File: src/rtl/crc5_pkg.sv
// crc5_pkg: shared CRC-5 constants, frame FSM states and the serial CRC update
package crc5_pkg;
    localparam logic [4:0] CRC5_INIT     = 5'b11111;
    localparam logic [4:0] CRC5_RESIDUAL = 5'b01100;
    localparam logic [7:0] SYNC_DEFAULT  = 8'b0000_0001;

    typedef enum logic [1:0] {IDLE, SYNC, DATA, CRC} tx_state_t;

    function automatic logic [4:0] crc5_next(input logic [4:0] c, input logic d);
        logic fb;
        fb = c[4] ^ d;
        return {c[3], c[2], c[1] ^ fb, c[0], fb};
    endfunction
endpackage

File: src/rtl/crc5_frame_tx_if.sv
// crc5_frame_tx_if: payload valid/ready handshake into the framed transmitter
interface crc5_frame_tx_if #(parameter int DATA_W = 11);
    logic              in_valid;
    logic              in_ready;
    logic [DATA_W-1:0] in_data;

    modport master(output in_valid, in_data, input in_ready);
    modport slave(input in_valid, in_data, output in_ready);
endinterface

File: src/rtl/crc5_lfsr.sv
// crc5_lfsr: serial CRC-5 register with init/step/hold, shared with the receivers
module crc5_lfsr
    import crc5_pkg::*;
(
    input  logic       clk,
    input  logic       rst,
    input  logic       init,
    input  logic       step,
    input  logic       d,
    output logic [4:0] c
);
    // init wins over step; otherwise the register holds
    always_ff @(posedge clk or posedge rst)
        if (rst) c <= CRC5_INIT;
        else if (init) c <= CRC5_INIT;
        else if (step) c <= crc5_next(c, d);
endmodule

File: src/rtl/crc5_frame_tx.sv
// crc5_frame_tx: sync + payload + inverted CRC-5 serialiser with one-word holding register
// Optional bit stuffing after six ones in DATA/CRC: define CRC5_TX_STUFF_EN
module crc5_frame_tx
    import crc5_pkg::*;
#(
    parameter int                DATA_W   = 11,
    parameter int                SYNC_W   = 8,
    parameter logic [SYNC_W-1:0] SYNC_PAT = SYNC_DEFAULT
) (
    input  logic                   clk,
    input  logic                   rst,
    input  logic                   en,
    input  logic                   abort,
    crc5_frame_tx_if.slave         bus,
    output logic                   tx_bit,
    output logic                   tx_active,
    output logic                   tx_last
);
    localparam int         SH_W     = SYNC_W - 1 + DATA_W;
    localparam logic [4:0] SYNC_END = 5'(SYNC_W);
    localparam logic [4:0] DATA_END = 5'(SYNC_W + DATA_W);
    localparam logic [4:0] LAST     = 5'(SYNC_W + DATA_W + 4);

    tx_state_t         state_q, state_d;
    logic [4:0]        cnt_q, cnt_d, n, idx, c;
    logic [SH_W-1:0]   sh_q, sh_d;
    logic [DATA_W-1:0] hold_q;
    logic              hold_full, bit_d, act_d, last_d, load, crc_init, crc_step;
`ifdef CRC5_TX_STUFF_EN
    logic [2:0]        ones_q, ones_d;
`endif

    assign bus.in_ready = ~hold_full;

    crc5_lfsr u_lfsr (
        .clk (clk),
        .rst (rst),
        .init(crc_init),
        .step(crc_step),
        .d   (sh_q[SH_W-1]),
        .c   (c)
    );

    // frame sequencing: cnt_q is the frame position of the bit currently on tx_bit
    always_comb begin
        state_d  = state_q;
        cnt_d    = cnt_q;
        sh_d     = sh_q;
        bit_d    = tx_bit;
        act_d    = tx_active;
        last_d   = tx_last;
        load     = 1'b0;
        crc_init = 1'b0;
        crc_step = 1'b0;
        n        = cnt_q + 5'd1;
        idx      = LAST - n;
`ifdef CRC5_TX_STUFF_EN
        ones_d   = ones_q;
`endif
        if (abort) begin
            state_d  = IDLE;
            bit_d    = 1'b1;
            act_d    = 1'b0;
            last_d   = 1'b0;
            crc_init = 1'b1;
        end else if (en) begin
`ifdef CRC5_TX_STUFF_EN
            if (state_q inside {DATA, CRC} && ones_q == 3'd6) begin
                bit_d  = 1'b0;
                last_d = 1'b0;
            end else
`endif
            if (state_q == IDLE || cnt_q == LAST) begin
                if (hold_full) begin
                    load     = 1'b1;
                    crc_init = 1'b1;
                    state_d  = SYNC;
                    cnt_d    = 5'd0;
                    sh_d     = {SYNC_PAT[SYNC_W-2:0], hold_q};
                    bit_d    = SYNC_PAT[SYNC_W-1];
                    act_d    = 1'b1;
                    last_d   = 1'b0;
                end else begin
                    state_d = IDLE;
                    bit_d   = 1'b1;
                    act_d   = 1'b0;
                    last_d  = 1'b0;
                end
            end else begin
                cnt_d = n;
                if (n < DATA_END) begin
                    bit_d    = sh_q[SH_W-1];
                    sh_d     = sh_q << 1;
                    crc_step = n >= SYNC_END;
                    state_d  = n >= SYNC_END ? DATA : SYNC;
                end else begin
                    bit_d   = ~c[idx[2:0]];
                    state_d = CRC;
                    last_d  = n == LAST;
                end
            end
`ifdef CRC5_TX_STUFF_EN
            ones_d = bit_d ? (load ? 3'd1 : ones_q + 3'd1) : 3'd0;
`endif
        end
    end

    // frame registers advance on en; the holding register follows the handshake every cycle
    always_ff @(posedge clk or posedge rst)
        if (rst) begin
            state_q   <= IDLE;
            cnt_q     <= '0;
            sh_q      <= '0;
            hold_q    <= '0;
            hold_full <= 1'b0;
            tx_bit    <= 1'b1;
            tx_active <= 1'b0;
            tx_last   <= 1'b0;
`ifdef CRC5_TX_STUFF_EN
            ones_q    <= '0;
`endif
        end else begin
            state_q   <= state_d;
            cnt_q     <= cnt_d;
            sh_q      <= sh_d;
            tx_bit    <= bit_d;
            tx_active <= act_d;
            tx_last   <= last_d;
            hold_full <= (abort || load) ? 1'b0 : (bus.in_valid && !hold_full) ? 1'b1 : hold_full;
            hold_q    <= (bus.in_valid && !hold_full && !abort) ? bus.in_data : hold_q;
`ifdef CRC5_TX_STUFF_EN
            ones_q    <= ones_d;
`endif
        end
endmodule

File: src/flat_wrapper.sv
// flat-port wrapper written by rule: the top's interface ports become plain ports
module crc5_frame_tx_flat import crc5_pkg::*;
#(
    parameter int                DATA_W   = 11,
    parameter int                SYNC_W   = 8,
    parameter logic [SYNC_W-1:0] SYNC_PAT = SYNC_DEFAULT
)
  (clk, rst, en, abort, tx_bit, tx_active, tx_last, bus_in_valid, bus_in_data, bus_in_ready);
  crc5_frame_tx_if #(.DATA_W(DATA_W)) bus_i ();
  input  logic clk;
  input  logic rst;
  input  logic en;
  input  logic abort;
  output logic tx_bit;
  output logic tx_active;
  output logic tx_last;
  input wire logic [$bits(bus_i.in_valid)-1:0] bus_in_valid;
  input wire logic [$bits(bus_i.in_data)-1:0] bus_in_data;
  output wire logic [$bits(bus_i.in_ready)-1:0] bus_in_ready;
  assign bus_i.in_valid = bus_in_valid;
  assign bus_i.in_data = bus_in_data;
  assign bus_in_ready = bus_i.in_ready;
  crc5_frame_tx #(.DATA_W(DATA_W), .SYNC_W(SYNC_W), .SYNC_PAT(SYNC_PAT)) u_core (.clk(clk), .rst(rst), .en(en), .abort(abort), .bus(bus_i), .tx_bit(tx_bit), .tx_active(tx_active), .tx_last(tx_last));
endmodule
File: config.mk
export PLATFORM = asap7
export DESIGN_NAME = crc5_frame_tx_flat
export DESIGN_NICKNAME = d
export VERILOG_FILES = /design/src/rtl/crc5_pkg.sv /design/src/rtl/crc5_frame_tx_if.sv /design/src/rtl/crc5_lfsr.sv /design/src/rtl/crc5_frame_tx.sv /design/src/flat_wrapper.sv
export SDC_FILE = /design/constraint.sdc
export NUM_CORES = 1
export LEC_CHECK = 0
export BUFFER_PORTS_ARGS = -buffer_cell BUFx4_ASAP7_75t_R
export CORE_MARGIN = 1
export CORE_UTILIZATION = 45
export CORNER = BC
export DETAILED_ROUTE_END_ITERATION = 7
export MAX_ROUTING_LAYER = M5
export SLEW_MARGIN = 20
export SYNTH_ARGS = -nofsm -noshare
export SYNTH_HDL_FRONTEND = slang
export SYNTH_SLANG_ARGS = --single-unit
File: constraint.sdc
# times in ps, capacitances in fF
create_clock -name clk -period 230 [get_ports clk]
set_input_delay 46 -clock clk [delete_from_list [all_inputs] [get_ports clk]]
set_output_delay 46 -clock clk [all_outputs]
set_load 1 [all_outputs]
==> results.txt, run 1 <==
- Reg-to-reg critical path endpoint: u_core.sh_q[11]
- End point of the critical path: u_core.sh_q[11]
- Internal Dissipation: 0.550 mW
- Routed length on M4: 37 um
* Sum of net half-perimeters after detailed placement: 455 um
- Clk Latency, worst-skew pair: 42 ps
- Fin nets: 324
- Using the TritonRoute via totals, the vias-per-cell ratio works out to 6.29.
- Placement-stage worst setup slack: 11.6 ps
- Area taken by multi-input logic gates: 15.6 um2
* Routed M2 length: 279 um
* Proportion of power drawn by combinational gates: 32.6%
* Number of global-route vias before repair: 2105
- First-pass GRT wire length: 1030 um
- In the global route stage, overall resource usage came out at 8.63%.
- Relative area change from synthesis to final layout: 18.4%
- Total setup buffers inserted after CTS: 0
* Clock Pin Slew Worst Setup and Hold Paths: 33 ps
- The region available for standard cell placement spans 76.5 um2.
- Of the total power, the clock network draws 19.9%.
- Clock tree from TritonCTS: done
- In this run the cell area measured after placement is 41.3 um2.
- Of the available clock period, the critical path in the final layout requires 95.5%.
* Net switching share of the total power: 37.0%
* Weighted congestion reported at the end of routability-driven placement: 0.611
- Worst-case reg-to-reg path depth: 6
- The path class of the tightest hold or removal check is in -> reg.
- After routing the design area is 42.2 um2.
- DRC Markers: 0
- In this run the count of I/O pins placed on the die edge is 20.
* Type of element launching the critical path: flop
* Top flip-flop cell by instance count after synthesis: DFFASRHQNx1
- Post-Syn Area: 35.6 um2
- Setup repair after global routing left no endpoint under its margin.
* Number of buffers added to fix hold violations after cts: 0
* Core occupancy in the finished layout: 55.1%
- Wire length on M3: 285 um
- Number of hold violations in the final report: 0
* Relative slew slack: 81.2%
- Actual slew at the worst max-slew pin: 60.1 ps
* Post-route minimum period: 220 ps
- The first routing iteration left 22 violations.
* H-tree levels: 2
* Arr. time, crit path: 250 ps
* Largest driver fanout on the critical path: 13
- No sink is reached through more buffers than the 2 on the longest clock path.
- For the worst setup path, the data required time is 260 ps.
* Cell count of the worst hold path: 2
- VDD sags by at most 4.05 mV.
- Via count: 2346
* Final setup violation count: 0
- The count of buffers added on input and output ports is 19.
* Number of distinct library cell variants in the gate-level netlist after synthesis: 32
- For this run, the number of Yosys warnings is 1.
* Number of detailed-routing iterations run before antenna repair: 2
- Of the cells placed in the final design, the portion with a size suffix greater than 1 is 28.8%.
* Most used cells in the layout excluding fill and tap cells: DFFASRHQNx1, TIEHIx1, INVx1
- Sequential share of the synthesized area: 47.9%
* Synthesized area per cell: 0.150 um2
- Number of buffers added by the clock tree synthesis step: 5
- In the synthesized netlist the async set-or-reset flop fraction comes to 100%.
- After synthesis the netlist holds a flip-flop and latch count of 45.
* Largest net degree at the start of global routing: 23
- In this run the remaining antenna-violating nets after routing total 0.
- For this design the static power due to leakage is 20.1 nW.
- In the synthesized netlist, the number of instances is 237.
- The share of total power dissipated in sequential elements is 47.5%.
- Count of fill cells added during filler insertion: 420
- For this block, the routed nets add up to 613 um of wire.
- Across the whole layout, storage elements account for 17.1 um2.
- Number of max-cap violations: 0
- The worst register-to-register path has a setup slack of 10 ps.
* Power density normalized to cell area: 20700 mW/mm2
* Source of the critical timing path: u_core.cnt_q[0]
- The tightest hold path in the finished design has a slack of 12.5 ps.
* Number of max-slew violations in the final report: 0
- Horizontal die dimension: 10.9 um
- The startpoint identified for the worst register-to-register timing path is u_core.cnt_q[0].
- Run status: finished clean
* Clock skew after layout: 4.23 ps
- Once the floorplan was initialized, standard cells occupied 46.5% of the core.
- After floorplanning, the core was divided into 32 placement rows.
- Measured along the y axis, the die boundary spans 10.9 um.
* Grt total ovfl: 0
* Setup crit end kind: flop
- The setup path with the least slack is of type reg -> reg.
- Root Driver: BUFx2
- Max Freq: 4.55 GHz
- The worst path meets setup with 10.3 ps of slack.
- Post-DR wirelength/cell: 1.64 um
* ANT cells: 0
- Setup total negative slack on the finished layout was measured at 0 ps.
- The analysis attributes to net switching a power of 0.322 mW.
- The die covers 119 um2.
- CTS sink cnt: 45
## cell type report
cell class,instances,share of cell area [%]
clock inverters,2,0.484
inverters,31,3.22
multi-input cells,145,37.1
tie cells,45,4.67
clock buffers,6,1.42
repair buffers,35,8.20
well taps,64,4.43
flip-flops and latches,45,40.5
## synth_stat cells (4+ instances only)
| library cell | n | area share (%) |
|---|---|---|
| AND2x2 | 11 | 2.7 |
| AO21x1 | 17 | 4.2 |
| AO21x2 | 4 | 1.1 |
| AOI211x1 | 11 | 5.4 |
| BUFx2 | 7 | 1.4 |
| BUFx6f | 4 | 1.6 |
| DFFASRHQNx1 | 45 | 48 |
| INVx1 | 31 | 3.8 |
| NAND2x1 | 23 | 5.7 |
| OA21x2 | 18 | 5.2 |
| OAI21x1 | 12 | 3.9 |
| OR2x2 | 5 | 1.2 |
| OR3x1 | 15 | 3.7 |
| OR4x1 | 8 | 2.3 |
## registers in the layout (all words and copies together) (netlist names)
signal            flops
u_core.cnt_q          5
u_core.hold_full      1
u_core.sh_q          18
u_core.state_q        2
u_core.hold_q        11
u_core.tx_last        1
u_core.u_lfsr.c       5
u_core.tx_bit         1
u_core.tx_active      1
## per-layer routing
| metal | GRT usage (%) | share of wire, % | vias to the layer above |
|---|---|---|---|
| M7 | - | 0 | - |
| M6 | - | 0 | 0 |
| M5 | 1.49 | 1.6 | 0 |
| M4 | 2.11 | 6.0 | 15 |
| M3 | 12.2 | 46 | 95 |
| M2 | 16.7 | 46 | 1338 |
| M1 | - | - | 898 |
## power groups by stage
stage               combinational [mW]  sequential (mW)  clock [mW]
floorplan                        0.276            0.400           0
global placement                 0.283            0.421           0
detailed placement               0.284            0.421           0
CTS                              0.284            0.414       0.177
global route                     0.299            0.419       0.183
finish                           0.285            0.414       0.173
## logic make-up (layout without fill, tap and decap cells)
logic type      after synthesis  count (layout)  synth area share, %
compound gates               73              73                 24.3
xor+xnor                      2               2                0.901
buf+inv                      46              74                 8.03
flops                        45              45                 47.9
other cells                   1              45                0.123
simple gates                 70              70                 18.7
## worst max-delay path, stage by stage (launching register included)
cell	delay [ps]
DFFASRHQNx1	64
NOR3x2	18
AO32x1	35
BUFx3	25
AOI21x1	13
OA21x2	30
OA21x2	20
## worst min-delay path by stage
stage	start	endpoint	slack (ps)
after detailed placement	u_core.sh_q[13]	u_core.sh_q[13]	37
after CTS	abort	u_core.tx_active	11
after global placement	u_core.sh_q[16]	u_core.sh_q[16]	37
after global routing	abort	u_core.tx_active	10
after floorplan	u_core.sh_q[12]	u_core.sh_q[12]	36
final	abort	u_core.tx_active	12
## stage by stage
| step | std cells | power (mW) |
|---|---|---|
| final | 373 | 0.872 |
| after global routing | 373 | 0.901 |
| after CTS | 373 | 0.875 |
| after detailed placement | 365 | 0.705 |
| after global placement | 365 | 0.704 |
| after floorplan | 281 | 0.676 |
## timing repair
item | in CTS | in global routing
hold endpoints to repair | 0 | 0
gates resized for setup | 0 | 1
endpoints found under the setup margin | 0 | 1
No activity file was read; power rests on OpenSTA's default activity.
==> run 2, diff against run 1 <==
Settings changed: PLACE_DENSITY_LB_ADDON set to 0.3.
==> run 2 against run 1 <==
Effect of this change:
- routed wire length is 3.6% lower
- largest cell class unchanged
- non-clock buffer count unchanged
- largest power group unchanged
- highest routed layer unchanged
- combinational power hardly changed
- sequential power barely moved
- first-iteration DRC count rose to 2.7 times the previous value
==> results.txt, run 2 (synthesized netlist as in run 1, its figures left out) <==
* Weighted congestion reported at the end of routability-driven placement: 0.631 (+3.3%)
- Signal routing reaches up to M5.
* Sequential share of power: 46.4% (-1.1 points)
- P_leak: 20.2 nW (+0.67%)
- Grt total ovfl: 0 (unchanged)
- The worst setup path is launched from a flop.
* Total core area: 76.5 um2 (unchanged)
- Most used cells in the layout excluding fill and tap cells: DFFASRHQNx1, TIEHIx1, INVx1
- DRC Markers: 0 (unchanged)
* Worst stage delay on the critical path: 56 ps (-8 ps)
* IO Pins: 20 (unchanged)
- The routed length on M3 is 287 um (+0.70%).
- Critical-path cell with the highest stage delay: DFFASRHQNx1
- Largest net degree at the start of global routing: 32 (+39%)
- The buffers inserted during post-CTS setup optimization was 0 (unchanged).
* Number of buffers added by the clock tree synthesis step: 5 (unchanged)
- The combinational power share was 32.0% (-0.6 points).
- Run status: finished clean
- The count of standard-cell rows is 32 (unchanged).
- Sum of net half-perimeters after detailed placement: 433 um (-4.8%)
- The port buffer count is 19 (unchanged).
* Layout Cell Area excl Fill: 42.3 um2 (+0.24%)
* Final setup violation count: 0 (unchanged)
* Area taken by multi-input logic gates: 15.6 um2 (about the same)
- The final clock period utilization by the worst path was 97.1% (+1.6 points).
- The switching power of the nets is 0.316 mW (-2.0%).
* Clock skew after layout: 4.38 ps (+0.149 ps)
- The iteration-0 DRC count of the detailed router is 60 (+170%).
- Max Freq: 4.48 GHz (-1.6%)
* Routed length on M4: 41 um (+11%)
- The data arrival time at the worst-slack endpoint is 252 ps (+2 ps).
* Register with the most flip-flops: u_core.sh_q
- The internal power contribution was 0.575 mW (+4.5%).
- Via count: 2322 (-1.0%)
* Flip-flop count of the largest register after layout: 18 (unchanged)
- TritonCTS built the clock tree.
- The required time at the worst-slack endpoint was 258 ps (-2 ps).
- Y dimension of the die: 10.9 um (unchanged)
* Number of global-route vias before repair: 2152 (+2.2%)
- Vias per cell: 6.23 (-1.0%)
* Number of detailed-routing iterations run before antenna repair: 4 (+2)
- Number of hold violations in the final report: 0 (unchanged)
* Placed instance area: 41.3 um2 (unchanged)
* Unrepaired setup endpoints after global routing: false
* Antenna violation net count after detailed routing: 0 (unchanged)
- The share of total power consumed by net switching was 35.5% (-1.5 points).
* Power density normalized to cell area: 21100 mW/mm2 (+1.9%)
- Setup crit end kind: flop
- Type of the setup path with the least slack: reg -> reg
- The number of buffers between clock root and the deepest sink is 2 (unchanged).
- Clk Latency, worst-skew pair: 42 ps (about the same)
- Drt total wl: 591 um (-3.6%)
* Post-route minimum period: 223 ps (+3.60 ps)
- The M2 routed wirelength after detailed routing came to 250 um (-10%).
* Root Driver: BUFx2
- Post-layout power: 0.891 mW (+2.1%)
- Number of buffers added to fix hold violations after cts: 0 (unchanged)
- Cell family with the largest share of critical-path delay: flip-flops
- ANT cells: 0 (unchanged)
- Number of buffers and inverters on the critical path: 2 (+1)
* Worst voltage drop across the vdd grid: 5.37 mV (+32%)
- The max-capacitance violation count was 0 (unchanged).
- Clock group share of total power: 21.5% (+1.6 points)
- The number of pins with negative max-slew slack in the final report was 0 (unchanged).
- The relative slew slack is 76.2% (-5.0 points).
* Resized cells post-CTS: 0 (unchanged)
- Post-DR wirelength/cell: 1.58 um (-3.6%)
* Non-filler instance count after layout: 373 (unchanged)
- The initial core utilization came to 46.5% (unchanged).
* DP Cell Count: 365 (unchanged)
* First-pass GRT wire length: 992 um (-3.4%)
* CP Cell Sequence: BUFx3 -> OR3x1 -> AND4x1 -> AO211x2 -> BUFx6f -> AOI211x1 -> AO21x1
- Relative area change from synthesis to final layout: 18.7%
- The number of inserted filler cells in the final layout was 413 (-1.7%).
- The final net count came to 324 (unchanged).
- Clock Pin Slew Worst Setup and Hold Paths: 32 ps (-2 ps)
* Proportion of layout cells with a drive suffix above 1: 28.5% (-0.32 points)
- The combined global-route utilization of all metal layers is 8.26% (-0.37 points).
- The post-route setup TNS was 0 ps (unchanged).
* CTS sink cnt: 45 (unchanged)
- Actual slew at the worst max-slew pin: 76.3 ps (+16.2 ps)
* Total area of sequential cells: 17.1 um2 (unchanged)
- The total number of H-tree levels is 2 (unchanged).
- Biggest registers after layout: u_core.sh_q (18), u_core.hold_q (11)
- The peak fanout along the critical path is 16 (+3).
* Overall die area: 119 um2 (unchanged)
- Class of the tightest hold or removal check: in -> async
- The x dimension of the die is 10.9 um (unchanged).
## run 2: worst paths after layout
check | from | endpoint | slack (ps) | cells past startpoint
max | u_core.cnt_q[1] | u_core.sh_q[8] | 7 | 7
min | rst | u_core.u_lfsr.c[0] | 10 | 2
max reg2reg | u_core.cnt_q[1] | u_core.sh_q[8] | 7 | 7
min reg2reg | u_core.sh_q[13] | u_core.sh_q[13] | 38 | 1
max in group asynchronous | rst | u_core.cnt_q[1] | 164 | 3
min in group clk | abort | u_core.tx_active | 13 | 2
## run 2: worst reg2reg max path: stages (launching register included)
cell,delay [ps]
DFFASRHQNx1,56
BUFx3,25
OR3x1,28
AND4x1,17
AO211x2,28
BUFx6f,30
AOI211x1,14
AO21x1,14
## run 2: metal layers
layer,GRT usage [%],up-vias
M1,-,898
M4,2.21,17
M2,15.5,1326
M6,-,0
M5,1.46,0
M3,12.0,81
M7,-,-
## run 2: stage by stage
step / hold WS [ps] / util, % / setup WS (ps)
global placement: 37.0 / 54.0 / 14.8
CTS: 10.5 / 55.2 / 9.10
detailed placement: 37.6 / 54.0 / 12.5
floorplan: 36.2 / - / 21.9
global route: 9.50 / 55.2 / 1.22
finish: 10.1 / 55.2 / 6.67
## run 2: power by group through the flow
stage / clock network, mW / registers [mW] / logic [mW]
global route: 0.203 / 0.419 / 0.298
global placement: 0 / 0.420 / 0.281
finish: 0.192 / 0.413 / 0.285
detailed placement: 0 / 0.422 / 0.284
floorplan: 0 / 0.400 / 0.276
CTS: 0.195 / 0.414 / 0.285
## run 2: area by class of cell
type | instances | area share, %
clock buffers | 7 | 1.97
flip-flops and latches | 45 | 40.4
repair buffers | 35 | 8.18
tie cells | 45 | 4.66
well taps | 64 | 4.42
clock inverters | 1 | 0.207
multi-input cells | 145 | 37.0
inverters | 31 | 3.21
==> run 3, diff against run 2 <==
Settings changed: PLACE_DENSITY set to 0.68, PLACE_DENSITY_LB_ADDON 0.3 to not set, SLEW_MARGIN 20 to 5.
==> run 3 against run 2 <==
Effect of this change:
- total power fell by 2.2%
- cell count rose by 0.27%
- sequential cell count did not move
- non-clock buffer count rose by 1
- worst hold slack improved by 3.9 ps
- via count rose by 1.8%
- critical path depth fell by 1
- die area did not move
- register-to-register slack improved by 4 ps
- sequential power barely moved
- clock skew fell by 0.14 ps
- global-route usage rose by 0.32 points
- critical path type unchanged
- largest cell class unchanged
- largest power group unchanged
==> results.txt, run 3 (synthesized netlist as in run 1, its figures left out) <==
- The global routing M4 resource utilization was 1.91% (-0.30 points).
- Clock skew after layout: 4.23 ps (-0.143 ps)
- Weighted congestion reported at the end of routability-driven placement: 0.619 (-1.9%)
* Number of detailed-routing iterations run before antenna repair: 3 (-1)
- Proportion of layout cells with a drive suffix above 1: 29.0% (+0.55 points)
- The worst hold path begins at abort.
* Worst reg2reg startpoint: u_core.cnt_q[2]
* Non-filler instance count after layout: 374 (+0.27%)
- Setup crit end kind: flop
- Antenna violation net count after detailed routing: 0 (unchanged)
- Clock tree from TritonCTS: done
- Final setup violation count: 0 (unchanged)
* Crit share post-route: 95.4% (-1.7 points)
- The clock transition time at the flip-flop clock pins of the worst setup and hold paths is 31 ps (about the same).
* Flip-flop count of the largest register after layout: 18 (unchanged)
* Clk Latency, worst-skew pair: 42 ps (about the same)
- The post-detailed-placement half-perimeter wirelength was 455 um (+5.0%).
* Vias per cell: 6.32 (+1.5%)
- The final antenna diode count is 0 (unchanged).
- Slack of the worst reg-to-reg path: 11 ps (+4 ps)
- Cell count of the worst hold path: 2
- Overall die area: 119 um2 (unchanged)
- The total clock sinks was 45 (unchanged).
- Setup repair after global routing left no endpoint under its margin.
- Post-DR wirelength/cell: 1.66 um (+4.5%)
* Horizontal die dimension: 10.9 um (unchanged)
* Max Freq: 4.56 GHz (+1.8%)
- The first-pass GRT wire length was 1030 um (+3.5%).
- The number of buffers inserted during clock tree synthesis came to 5 (unchanged).
* H-tree levels: 2 (unchanged)
* Effective utilization at floorplan: 46.5% (unchanged)
- Total negative slack: 0 ps (unchanged)
- STA classifies the critical path startpoint as a flop.
- Grt total ovfl: 0 (unchanged)
* Total core area: 76.5 um2 (unchanged)
- The M2 demand-to-capacity share in global routing came to 15.9% (+0.40 points).
- Number of max-cap violations: 0 (unchanged)
- The required time at the worst-slack endpoint was 270 ps (+12 ps).
- For hold timing, the worst endpoint is u_core.tx_active.
- In this run the most used layer during global routing was M2.
- Y dimension of the die: 10.9 um (unchanged)
- Site Rows: 32 (unchanged)
- Run status: finished clean
- Biggest registers after layout: u_core.sh_q (18), u_core.hold_q (11)
- The number of buffers between clock root and the deepest sink came to 2 (unchanged).
* Worst voltage drop across the vdd grid: 4.92 mV (-8.3%)
- The slew of the pin with the lowest slew margin was 136 ps (+60.0 ps).
- The iteration-0 DRC count of the detailed router is 55 (-8.3%).
- Type of the setup path with the least slack: reg -> reg
- Power density normalized to cell area: 20600 mW/mm2 (-2.2%)
- # port buffers: 19 (unchanged)
* Gr usage total: 8.58% (+0.32 points)
- The number of placed instances with taps included was 366 (+0.27%).
- The total I/O pin count was 20 (unchanged).
- The top cell types in the final layout, fill and taps aside, are DFFASRHQNx1, TIEHIx1, INVx1.
* Largest net degree at the start of global routing: 22 (-31%)
* Reg-to-reg critical path endpoint: u_core.u_lfsr.c[1]
- DRC Markers: 0 (unchanged)
- The detailed-route via count came to 2364 (+1.8%).
- P_leak: 20.2 nW (about the same)
- M3 routing resource usage after global routing: 12.8% (+0.82 points)
- The total wire length was 619 um (+4.7%).
- The min-delay analysis places its worst path in the category in -> reg.
- Register with the most flip-flops: u_core.sh_q
- The tree is rooted in a BUFx2.
- The relative slew slack came to 57.4% (-19 points).
* Relative area change from synthesis to final layout: 18.8% (about the same)
* Post-layout power: 0.871 mW (-2.2%)
- Number of max-slew violations in the final report: 0 (unchanged)
* Post-route minimum period: 219 ps (-3.95 ps)
- Number of hold violations in the final report: 0 (unchanged)
* Number of global-route vias before repair: 2195 (+2.0%)
- The peak fanout along the critical path came to 11 (-5).
- The data arrival time at the worst-slack endpoint is 260 ps (+8 ps).
- The number of cell instances on the worst register-to-register path came to 6 (-1).
- The final net count was 325 (+0.31%).
-- run 3: cell count changes in the layout (fill, tap and decap cells not counted) --
cell	delta
BUFx6f	+1
OR4x1	-1
BUFx12	-1
OR4x2	+1
INVx5	+1
-- run 3: metrics by stage --
stage	hold slack, ps	setup slack, ps	cell area, um2	utilization [%]
finish	13.9	10.6	42.3	55.3
global route	12.2	5.79	42.3	55.3
CTS	13.6	5.94	42.3	55.2
detailed placement	37.4	9.38	41.5	54.2
global placement	37.2	12.5	41.5	54.2
floorplan	36.2	21.9	37.5	-
-- run 3: routing by layer --
metal	wire (um)	vias to the layer above
M1	-	900
M2	245	1328
M3	316	118
M4	44	18
M5	12	0
M6	0	0
M7	0	-
-- run 3: worst max-delay path by stage --
stage	end	slack, ps	depth (start not counted)	start
after floorplan	u_core.sh_q[11]	22	8	u_core.cnt_q[1]
after global placement	u_core.u_lfsr.c[1]	12	6	u_core.cnt_q[2]
after CTS	u_core.u_lfsr.c[3]	6	6	u_core.cnt_q[2]
after global routing	u_core.sh_q[9]	6	6	u_core.cnt_q[0]
after detailed placement	u_core.u_lfsr.c[1]	9	6	u_core.cnt_q[2]
final	u_core.u_lfsr.c[1]	11	6	u_core.cnt_q[2]
-- run 3: repair_timing --
item	CTS	global route
hold buffers	0	0
endpoints found under the setup margin	0	3
gates resized for setup	0	1
setup buffers	0	0
-- run 3: where the power goes --
part / switching [mW] / leakage (nW) / internal, mW
logic: 0.152 / 14.4 / 0.136
clock network: 0.104 / 0.593 / 0.0664
registers: 0.0659 / 5.21 / 0.348
total: 0.322 / 20.2 / 0.550
-- run 3: worst max-delay path, stage by stage (launching register included) --
cell and delay [ps]:
DFFASRHQNx1 56, BUFx3 27, OR4x1 32, AND3x2 16, OR4x2 44, OR2x2 23, AO21x2 17
-- run 3: layout make-up --
cell class / count / area [um2]
clock buffer: 6 / 0.598
multi-input combinational: 145 / 15.6
timing repair buffer: 36 / 3.60
sequential: 45 / 17.1
fill: 427 / 34.2
inverter: 31 / 1.36
clock inverter: 2 / 0.190
tie: 45 / 1.97
tap: 64 / 1.87
